--- src/rtl/imem_boot_fetch_ctrl.sv ---
// rtl/imem_boot_fetch_ctrl.sv - boot loader sequencer and one-entry fetch stage for the instruction memory
module imem_boot_fetch_ctrl #(
    parameter int                ADDR_W   = 10,
    parameter logic [ADDR_W-1:0] RESET_PC = '0
) (
    input  logic              clk,
    input  logic              reset,
    input  logic              ld_valid,
    output logic              ld_ready,
    input  logic [7:0]        ld_byte,
    input  logic              ld_last,
    output logic              mem_we,
    output logic [ADDR_W-1:0] mem_waddr,
    output logic [7:0]        mem_wdata,
    output logic [ADDR_W-1:0] mem_raddr,
    input  logic [31:0]       mem_rdata,
    output logic              if_valid,
    input  logic              if_ready,
    output logic [31:0]       if_instr,
    output logic [ADDR_W-1:0] if_pc,
    input  logic              redirect_valid,
    input  logic [ADDR_W-1:0] redirect_pc,
    output logic              booting,
    output logic              boot_overflow,
    output logic              misalign
);

    typedef enum logic {
        ST_BOOT = 1'b0,
        ST_RUN  = 1'b1
    } state_t;

    state_t            state;
    logic [ADDR_W-1:0] wptr;
    logic [ADDR_W-1:0] pc;
    logic              in_boot;
    logic              load;

    assign in_boot = (state == ST_BOOT);

    // Gating with reset drops an in-flight loader byte the moment reset rises.
    assign ld_ready  = in_boot && !reset;
    assign mem_we    = ld_ready && ld_valid;
    assign mem_waddr = wptr;
    assign mem_wdata = ld_byte;
    assign mem_raddr = pc;
    assign booting   = in_boot;
    assign load      = !if_valid || if_ready;

    always_ff @(posedge clk or posedge reset) begin
        if (reset) begin
            state         <= ST_BOOT;
            wptr          <= '0;
            pc            <= RESET_PC;
            if_valid      <= 1'b0;
            if_instr      <= '0;
            if_pc         <= '0;
            boot_overflow <= 1'b0;
            misalign      <= 1'b0;
        end else begin
            case (state)
                ST_BOOT: begin
                    if (ld_valid) begin
                        wptr <= wptr + ADDR_W'(1);
                        if (&wptr) begin
                            boot_overflow <= 1'b1;
                        end
                        if (ld_last) begin
                            state <= ST_RUN;
                            pc    <= RESET_PC;
                        end
                    end
                end
                ST_RUN: begin
                    // A redirect discards the held instruction even if decode is taking it.
                    if (redirect_valid) begin
                        if_valid <= 1'b0;
                        pc       <= {redirect_pc[ADDR_W-1:2], 2'b00};
                        if (redirect_pc[1:0] != 2'b00) begin
                            misalign <= 1'b1;
                        end
                    end else if (load) begin
                        if_instr <= mem_rdata;
                        if_pc    <= pc;
                        if_valid <= 1'b1;
                        pc       <= pc + ADDR_W'(4);
                    end
                end
                default: state <= ST_BOOT;
            endcase
        end
    end

endmodule

--- config.mk ---
export PLATFORM = asap7
export DESIGN_NAME = imem_boot_fetch_ctrl
export DESIGN_NICKNAME = d
export VERILOG_FILES = /design/src/rtl/imem_boot_fetch_ctrl.sv
export SDC_FILE = /design/constraint.sdc
export NUM_CORES = 1
export LEC_CHECK = 0
export BUFFER_PORTS_ARGS = -buffer_cell BUFx2_ASAP7_75t_R
export CAP_MARGIN = 0
export CORE_MARGIN = 1
export CORE_UTILIZATION = 54
export CORNER = TC
export DETAILED_ROUTE_END_ITERATION = 7
export PLACE_DENSITY = 0.94
export SLEW_MARGIN = 0
export SYNTH_ARGS = -nofsm -noshare
export SYNTH_HDL_FRONTEND = slang
export SYNTH_SLANG_ARGS = --single-unit
export TNS_END_PERCENT = 10
--- constraint.sdc ---
# times in ps, capacitances in fF
create_clock -name clk -period 900 [get_ports clk]
set_input_delay 135 -clock clk [delete_from_list [all_inputs] [get_ports clk]]
set_output_delay 135 -clock clk [all_outputs]
set_load 2 [all_outputs]
==> flow_summary.toml, run 1 <==
[status]
status = "completed"

[pwr]
swShare_pct = 32.2
ir_drop_v = 0.000964
clkPwrFrac_pct = 27.1
power.internal_w = 0.000135
power_frac_comb_pct = 28.8
power_density_nw_per_um2 = 3510
p_sw_w = 0.0000641
pwr-share-seq_pct = 44.2
leakage_nw = 38.9

[logic_synthesis]
syn_inst = 310
synth_cell_types = 27
yosys.area_share.simple_pct = 15.9
avgSynthCellArea_um2 = 0.142
synth_compound_area_share_pct = 17.1
yosysSeqAreaShare_pct = 53.5
yosys.area_share.adder_pct = 0
synth_comb_area_leader = "compound AO/OA/AOI/OAI gates"
ys_warn_count = 1
synthXorXnorAreaFrac_pct = 2.65
yosys_register_bits = 62
synth_area_um2 = 44.0

[grt]
grt-ovfl-total = 0
grt_max_degree = 64
grt.total_usage_pct = 8.92
grt_pass1_vias = 3030
grt_pass1_wl_um = 1400

[floorplan]
die_w_um = 11.0
rows = 33
pin_count = 132
fp.dieH_um = 11.0
fp.dieArea_um2 = 121
core_area_um2 = 79.9
initial_core_util_pct = 55.0

[clock_network]
cts_made_buffers = 9
cts_max_path_buffers = 2
clock-sinks = 62
cts_setup_buffers = 0
ctsRootBufferMaster = "BUFx2"
cts_hold_buf = 0
clk_latency_ps = 62
cts_tree = "done"
cts_resized = 0
clk_pin_slew_ps = 31
cts.htree.levels = 3

[placed_design]
place.gp.congestion = 0.544
io_buffers = 111
hpwl_um = 671

[sta]
period_minus_slack_ps = 443
setup_viol = 0
finalCritPeriodShare_pct = 49.2
tightest_slew_ps = 209
slew_headroom_pct = 34.5
finalSetupTns_ps = 0
rsz0062_at_grt = "no"
max_freq_mhz = 2260
hold_violations = 0
maxSlewViolCount = 0
whs_ps = 55.1
skew_ps = 5.18

[route]
m4WireLength_um = 96
viasPerCell = 5.92
wl_um = 870
wl_m2_um = 286
wl_m3_um = 428
drtIter0Drc = 76
num_vias = 3219
dr.pass1.iters = 4
routedWlPerCell_um = 1.60
ant_nets = 0
drc = 0

[final_layout]
layout-drive-gt1-share_pct = 46.7
final_common_cell = "BUFx2"
antenna_cells = 0
syn_to_final_growth_pct = 28.7
nNetsFinal = 530
final_cell_mix = "BUFx2, INVx1, DFFASRHQNx1, TIEHIx1, OA21x2"

[setup_path]
slowest_delay_ps = 78
crit_fanout = 63
worstPathCellList = "BUFx2 > INVx2 > BUFx3 > AND2x2 > BUFx2"
worstSetupStartpointType = "input port"
cp.required_ps = 765
crit_type = "in -> out"
crit_family = "buffers and inverters"
reg2reg_slack_ps = 479
rr_worst_depth = 5
path_common_cell = "BUFx2"
r2r-end = "mem_raddr[5]"
crit_buf_inv = 4
timing.rr.start = "state"
crit_slowest_cell = "BUFx3"
cp.arrival_ps = 308
endpoint_kind = "output pin"

[hold_path]
whs_endpoint = "boot_overflow"
hp-start = "boot_overflow"
min_path_cells = 1
hp-class = "reg -> reg"

[job]
drv_cap = 0
-- through the flow --
| step | util [%] | cells | total power, W | setup WS, ps | area (um^2) |
|---|---|---|---|---|---|
| final | 70.8 | 544 | 0.000199 | 457 | 56.6 |
| after global routing | 70.8 | 544 | 0.000205 | 447 | 56.6 |
| after CTS | 70.8 | 544 | 0.000199 | 450 | 56.6 |
| after detailed placement | 69.0 | 529 | 0.000147 | 430 | 55.1 |
| after global placement | 69.0 | 529 | 0.000146 | 438 | 55.1 |
| after floorplan | - | 374 | 0.000130 | 382 | 46.8 |
-- Yosys cell counts --
library cell,count,share of area [%]
DFFASRHQNx1,62,53
TIEHIx1,1,0.10
BUFx3,2,0.40
AO22x2,1,0.33
XNOR2x1,3,1.2
INVx1,65,6.5
AOI21x1,3,0.80
NAND2x1,12,2.4
BUFx6f,1,0.33
OR5x1,2,0.53
NAND3x1,1,0.36
AO32x1,4,1.1
AO21x1,15,3.0
OR4x1,4,0.93
NAND2x2,1,0.33
OR2x2,37,7.4
TIELOx1,1,0.10
AND3x1,2,0.40
XNOR2x2,4,1.5
OA21x2,41,9.5
AO22x1,1,0.30
OAI21x1,6,1.6
BUFx2,21,3.5
OR3x1,9,1.8
NOR2x1,1,0.20
AND2x2,8,1.6
OA211x2,2,0.53
-- flip-flops by register name (all words and copies together) (netlist names) --
| name | count |
|---|---|
| mem_waddr | 10 |
| state | 1 |
| if_pc | 8 |
| mem_raddr | 8 |
| if_instr | 32 |
| boot_overflow | 1 |
| if_valid | 1 |
| misalign | 1 |
-- per-layer routing --
layer  up-vias  GRT usage, %
M7           -             0
M6           0         0.105
M5           2          4.40
M4          92          3.42
M3         229          17.6
M2        1685          18.6
M1        1211             -
-- power by group through the flow --
stage          combinational, W  sequential [W]   clock, W
5_1_grt               0.0000602       0.0000884  0.0000564
3_5_place_dp          0.0000573       0.0000901          0
4_1_cts               0.0000576       0.0000879  0.0000540
3_3_place_gp          0.0000566       0.0000898          0
2_1_floorplan         0.0000403       0.0000893          0
6_report              0.0000572       0.0000878  0.0000538
-- worst max-delay path by stage --
stage	from	to	slack [ps]	cells past startpoint
after floorplan	reset	ld_ready	382	2
after detailed placement	redirect_valid	mem_raddr[5]	430	6
after global placement	redirect_valid	mem_raddr[5]	438	6
final	reset	ld_ready	457	5
after CTS	reset	ld_ready	450	5
after global routing	reset	ld_ready	447	5
-- worst reg2reg max path, stage delays in order (launching register included) --
cell	delay, ps
DFFASRHQNx1	92
INVx1	61
AND3x1	113
BUFx3	82
AO21x1	31
AO32x1	24
-- area by class of cell --
type	count	area, um^2
Sequential cell	62	23.5
Multi-Input combinational cell	157	15.7
Tie cell	66	2.89
Clock inverter	2	0.160
Clock buffer	13	1.31
Timing Repair Buffer	113	8.27
Inverter	65	2.86
Fill cell	434	23.3
Tap cell	66	1.92
-- logic make-up (layout without fill, tap and decap cells) --
kind of cell / after synthesis / in the layout
compound gates: 73 / 73
flops: 62 / 62
xor+xnor: 7 / 7
simple gates: 77 / 77
buf+inv: 89 / 193
other cells: 2 / 66
Note: power is estimated with default switching activity, not from simulation.
==> inputs of run 2 (changes only) <==
--- a/config.mk
+++ b/config.mk
@@ -5,13 +5,14 @@
 export SDC_FILE = /design/constraint.sdc
 export NUM_CORES = 1
 export LEC_CHECK = 0
+export ABC_AREA = 1
 export BUFFER_PORTS_ARGS = -buffer_cell BUFx2_ASAP7_75t_R
 export CAP_MARGIN = 0
 export CORE_MARGIN = 1
-export CORE_UTILIZATION = 54
+export CORE_UTILIZATION = 51
 export CORNER = TC
 export DETAILED_ROUTE_END_ITERATION = 7
-export PLACE_DENSITY = 0.94
+export PLACE_DENSITY = 0.89
 export SLEW_MARGIN = 0
 export SYNTH_ARGS = -nofsm -noshare
 export SYNTH_HDL_FRONTEND = slang
==> constraint.sdc (replaced) <==
# times in ps, capacitances in fF
create_clock -name clk -period 430 [get_ports clk]
set_input_delay 64.5 -clock clk [delete_from_list [all_inputs] [get_ports clk]]
set_output_delay 64.5 -clock clk [all_outputs]
set_load 2 [all_outputs]
==> run 2 against run 1 <==
Effect of this change: register-to-register slack lost 360 ps; final area grew 3.3%; worst setup slack lost 340 ps; global-route usage shrank 0.090 points; combinational power grew 140%; power grew 130%; clock-buffer cell count grew 2; via count grew 7.1%; clock power grew 130%; worst hold slack lost 36 ps; critical path type is now reg -> reg; critical endpoint is now if_pc[3]; largest cell class unchanged.
==> flow_summary.toml, run 2 <==
[status]
status = "completed"

[sta]
finalCritPeriodShare_pct = 72.5
tightest_slew_ps = 272
whs_ps = 18.8
finalSetupTns_ps = 0
layout_setup_ws_ps = 118
setup_viol = 0
hold_violations = 0
skew_ps = 5.75
max_freq_mhz = 3210
rsz0062_at_grt = "no"
maxSlewViolCount = 0
slew_headroom_pct = 15.1
period_minus_slack_ps = 312

[pwr]
power_frac_comb_pct = 30.3
p_sw_w = 0.000155
ir_drop_v = 0.00230
clkPwrFrac_pct = 27.7
leakage_nw = 37.9
pwr-share-seq_pct = 41.9
power_density_nw_per_um2 = 7680
finalPower_w = 0.000449
swShare_pct = 34.5
power.internal_w = 0.000294

[job]
drv_cap = 0

[setup_path]
crit_slowest_cell = "DFFASRHQNx1"
worstPathCellList = "NOR2x2 > NAND2x2 > BUFx3 > AO21x2"
reg2reg_slack_ps = 118
endpoint_kind = "register"
cp.arrival_ps = 356
slowest_delay_ps = 103
crit_buf_inv = 1
cp.required_ps = 474
crit_family = "flip-flops"
worstSetupStartpointType = "register"
crit_type = "reg -> reg"
crit_fanout = 36

[clock_network]
ctsRootBufferMaster = "BUFx2"
cts_max_path_buffers = 2
cts.htree.levels = 3
cts_tree = "done"
clock-sinks = 62
clk_pin_slew_ps = 34
clk_latency_ps = 62
cts_resized = 0
cts_hold_buf = 0
cts_setup_buffers = 0
cts_made_buffers = 9

[grt]
grt_pass1_vias = 3255
grt_max_degree = 63
grt.total_usage_pct = 8.83
gr-usage-m2_pct = 20.0
grt_use_m3_pct = 16.5
grt-ovfl-total = 0
m4_usage_pct = 3.64
top_usage_layer = "M2"
grt_pass1_wl_um = 1540

[final_layout]
seq_area_um2 = 23.5
finish.utilization_pct = 67.4
antenna_cells = 0
nNetsFinal = 545
multi_input_area_um2 = 17.0
final_cell_mix = "BUFx2, INVx1, DFFASRHQNx1, TIEHIx1, AO21x1"
layout-drive-gt1-share_pct = 34.2
syn_to_final_growth_pct = 27.5
largest_register_ffs = 32
nFillCells = 437
final_common_cell = "BUFx2"
top_register = "if_instr"

[logic_synthesis]
synth_cell_types = 30
ys_warn_count = 1
synthXorXnorAreaFrac_pct = 2.83
synthFlopType = "DFFASRHQNx1"
synth_comb_area_leader = "simple AND/OR/NAND/NOR gates"
syn_inst = 326
synthTopCellsByArea = "DFFASRHQNx1, AO21x1, AND3x1"
yosys.area_share.adder_pct = 0
yosys_register_bits = 62
synth_top_area_share_pct = 51.3
synth_area_um2 = 45.8
yosysMostFrequentCell = "INVx1"
synth_compound_area_share_pct = 15.9
yosysSeqAreaShare_pct = 51.3
avgSynthCellArea_um2 = 0.141
yosys.area_share.simple_pct = 18.2
synth_largest_area_cell = "DFFASRHQNx1"
async_flop_share_pct = 100
yosys-top-cells-count = "INVx1, DFFASRHQNx1, AO21x1"

[route]
drc = 0
num_vias = 3447
drtIter0Drc = 87
dr.pass1.iters = 3
ant_nets = 0
routedWlPerCell_um = 1.66
wl_um = 931
viasPerCell = 6.13

[floorplan]
fp.dieArea_um2 = 132
fp.dieH_um = 11.5
die_w_um = 11.5
rows = 34
initial_core_util_pct = 52.8
pin_count = 132
core_area_um2 = 86.8

[placed_design]
place.gp.congestion = 0.542
hpwl_um = 702
io_buffers = 111
pre_cts_ws_ps = 125

[hold_path]
hp-class = "in -> reg"
## run 2: changes by cell type in the layout (fill, tap and decap cells not counted), moves of 6 or more
cell / previous run / this run
AND3x1: 2 / 34
AO21x1: 15 / 36
AO21x2: 0 / 13
AOI21x1: 3 / 9
NAND2x1: 12 / 18
NOR2x1: 1 / 18
OA21x2: 41 / 2
OR2x2: 37 / 2
OR3x1: 9 / 2
XOR2x2: 0 / 7
## run 2: layout make-up
| class | count | share of cell area (%) |
|---|---|---|
| flip-flops and latches | 62 | 40.2 |
| multi-input cells | 169 | 29.0 |
| repair buffers | 114 | 14.3 |
| inverters | 67 | 5.29 |
| tie cells | 66 | 4.94 |
| well taps | 68 | 3.39 |
| clock buffers | 15 | 2.72 |
| clock inverters | 1 | 0.150 |
## run 2: final timing paths
kind | start | endpoint | cells after the start
min in group asynchronous | reset | mem_raddr[6] | 2
max in group asynchronous | reset | if_pc[9] | 2
hold / removal | redirect_pc[6] | mem_raddr[6] | 3
hold reg to reg | mem_waddr[9] | boot_overflow | 1
setup / recovery | state | if_pc[3] | 4
setup reg to reg | state | if_pc[3] | 4
## run 2: metrics by stage
step | cell area [um^2] | std cells
final | 58.5 | 562
after global routing | 58.5 | 562
after CTS | 58.5 | 562
after detailed placement | 56.8 | 546
after global placement | 56.8 | 546
after floorplan | 48.6 | 390
## run 2: power groups by stage
stage               sequential (W)  combinational [W]  clock [W]
floorplan                 0.000190          0.0000989          0
global placement          0.000192           0.000134          0
detailed placement        0.000193           0.000137          0
CTS                       0.000188           0.000137   0.000125
global route              0.000190           0.000144   0.000130
finish                    0.000188           0.000136   0.000125
## run 2: per-layer routing
layer,wire length [um],share of wire (%)
M6,0,0
M4,124,13
M7,0,0
M3,424,46
M2,333,36
M5,48,5.2
## run 2: tightest hold or removal path, stage by stage
cell,delay (ps)
BUFx2,16
OAI21x1,12
OAI21x1,8
## run 2: kinds of logic after synthesis
| kind of cell | after synthesis |
|---|---|
| buffers and inverters | 93 |
| other | 2 |
| DFF | 62 |
| and+or+nand+nor | 88 |
| AOI/OAI and AO/OA | 73 |
| xor gates and xnor gates | 8 |
==> inputs of run 3 (changes only) <==
--- a/config.mk
+++ b/config.mk
@@ -5,14 +5,14 @@
 export SDC_FILE = /design/constraint.sdc
 export NUM_CORES = 1
 export LEC_CHECK = 0
-export ABC_AREA = 1
+export ABC_AREA = 0
 export BUFFER_PORTS_ARGS = -buffer_cell BUFx2_ASAP7_75t_R
 export CAP_MARGIN = 0
 export CORE_MARGIN = 1
-export CORE_UTILIZATION = 51
+export CORE_UTILIZATION = 50
 export CORNER = TC
 export DETAILED_ROUTE_END_ITERATION = 7
-export PLACE_DENSITY = 0.89
+export PLACE_DENSITY = 0.88
 export SLEW_MARGIN = 0
 export SYNTH_ARGS = -nofsm -noshare
 export SYNTH_HDL_FRONTEND = slang
==> constraint.sdc (replaced) <==
# times in ps, capacitances in fF
create_clock -name clk -period 310 [get_ports clk]
set_input_delay 46.5 -clock clk [delete_from_list [all_inputs] [get_ports clk]]
set_output_delay 46.5 -clock clk [all_outputs]
set_load 2 [all_outputs]
==> run 3 against run 2 <==
Effect of this change: maximum frequency up 13%; worst setup slack got worse by 84 ps; worst hold slack got worse by 13 ps; via count fell by 4.9%; final cell count decreased by 1.8%.
==> flow_summary.toml, run 3 (synthesized netlist as in run 1, its figures left out) <==
[pwr]
clkPwrFrac_pct = 27.5
pwr-share-seq_pct = 43.8
swShare_pct = 33.1
power_density_nw_per_um2 = 10200
power_frac_comb_pct = 28.8
ir_drop_v = 0.00249
power.internal_w = 0.000389
leakage_nw = 39.5
p_sw_w = 0.000192

[setup_path]
cp.required_ps = 354
crit_slowest_cell = "DFFASRHQNx1"
crit_fanout = 21
worstSetupStartpointType = "register"
slowest_delay_ps = 91
path_common_cell = "BUFx3"
endpoint_kind = "register"
crit_type = "reg -> reg"
cp.arrival_ps = 320
worstPathCellList = "INVx1 > BUFx3 > NAND3x1 > BUFx3 > OR2x2 > OA21x2"

[sta]
tightest_slew_ps = 187
max_freq_mhz = 3620
rsz0062_at_grt = "no"
hold_violations = 0
layout_setup_ws_ps = 33.6
finalSetupTns_ps = 0
period_minus_slack_ps = 276
setup_viol = 0
maxSlewViolCount = 0
slew_headroom_pct = 41.7
finalCritPeriodShare_pct = 89.2
skew_ps = 5.70

[clock_network]
cts.htree.levels = 3
clk_latency_ps = 62
cts_made_buffers = 9
cts_max_path_buffers = 2
clock-sinks = 62
cts_resized = 0
cts_hold_buf = 1
cts_setup_buffers = 0
cts_tree = "done"
clk_pin_slew_ps = 32
ctsRootBufferMaster = "BUFx2"

[placed_design]
io_buffers = 111
hpwl_um = 699
dp.cells = 535
pre_cts_ws_ps = 32.5
place.gp.congestion = 0.548

[grt]
grt-ovfl-total = 0
grt.total_usage_pct = 8.69
grt_pass1_wl_um = 1420
grt_pass1_vias = 3127
grt_max_degree = 63

[final_layout]
nNetsFinal = 535
largest_register_ffs = 32
final_cells = 552
antenna_cells = 0
layout-drive-gt1-share_pct = 47.3
final_cell_mix = "BUFx2, INVx1, DFFASRHQNx1, TIEHIx1, OA21x2"
final_common_cell = "BUFx2"
top_register = "if_instr"
finish.utilization_pct = 66.6
syn_to_final_growth_pct = 30.0

[route]
viasPerCell = 5.94
routedWlPerCell_um = 1.62
wl_um = 894
ant_nets = 0
dr.pass1.iters = 2
num_vias = 3278
drtIter0Drc = 72
drc = 0

[floorplan]
pin_count = 132
die_w_um = 11.4
fp.dieArea_um2 = 129
initial_core_util_pct = 51.3
fp.dieH_um = 11.4
rows = 34
core_area_um2 = 85.8

[hold_path]
hp-class = "in -> reg"

[status]
status = "completed"

[job]
drv_cap = 0
## run 3: cell types whose count changed in the layout (fill, tap and decap cells not counted), moves of 5 or more
cell     previous run  this run
AND3x1             34         2
AO21x1             36        15
AOI21x1             9         3
OR2x2               2        37
NOR2x1             18         1
AND2x2              3         8
XOR2x2              7         0
AO21x2             13         0
OAI21x1            11         6
OR3x1               2         9
NAND2x1            18        12
OA21x2              2        41
## run 3: final timing paths
path | from | endpoint | slack [ps] | cells after the start
min reg2reg | boot_overflow | boot_overflow | 54 | 1
max in group asynchronous | reset | if_instr[30] | 221 | 3
max reg2reg | state | if_instr[17] | 34 | 6
min | ld_valid | state | 5 | 2
min in group asynchronous | reset | if_instr[14] | 37 | 3
max | state | if_instr[17] | 34 | 6
## run 3: metrics by stage
step	hold WS, ps	cell area [um^2]	power (W)
4_1_cts	3.02	57.1	0.000584
3_3_place_gp	55.7	55.5	0.000426
6_report	5.48	57.1	0.000581
3_5_place_dp	56.1	55.5	0.000429
2_1_floorplan	53.7	46.8	0.000376
5_1_grt	2.21	57.1	0.000600
## run 3: final cells by class
type	instances	area [um^2]
fill	509	28.6
multi-input combinational	157	15.7
sequential	62	23.5
tap	68	1.98
inverter	65	2.86
tie	66	2.89
clock inverter	4	0.335
clock buffer	12	1.21
timing repair buffer	118	8.69
## run 3: power by group through the flow
stage | combinational (W) | clock, W | sequential [W]
final | 0.000167 | 0.000160 | 0.000254
after detailed placement | 0.000168 | 0 | 0.000261
after floorplan | 0.000117 | 0 | 0.000259
after global routing | 0.000176 | 0.000168 | 0.000256
after CTS | 0.000169 | 0.000161 | 0.000255
after global placement | 0.000166 | 0 | 0.000261
## run 3: worst max-delay path: cells and delay by family (launching register included)
| family | cells | cell delay (ps) |
|---|---|---|
| compound gates | 1 | 21 |
| buf+inv | 3 | 93 |
| flops | 1 | 91 |
| simple gates | 2 | 49 |
## run 3: per-layer routing
| metal | GRT usage (%) | up-vias | routed length, um |
|---|---|---|---|
| M7 | 0 | - | 0 |
| M6 | 0 | 0 | 0 |
| M5 | 4.74 | 0 | 77 |
| M4 | 3.10 | 99 | 95 |
| M3 | 17.3 | 218 | 434 |
| M2 | 17.8 | 1739 | 286 |
| M1 | - | 1222 | - |
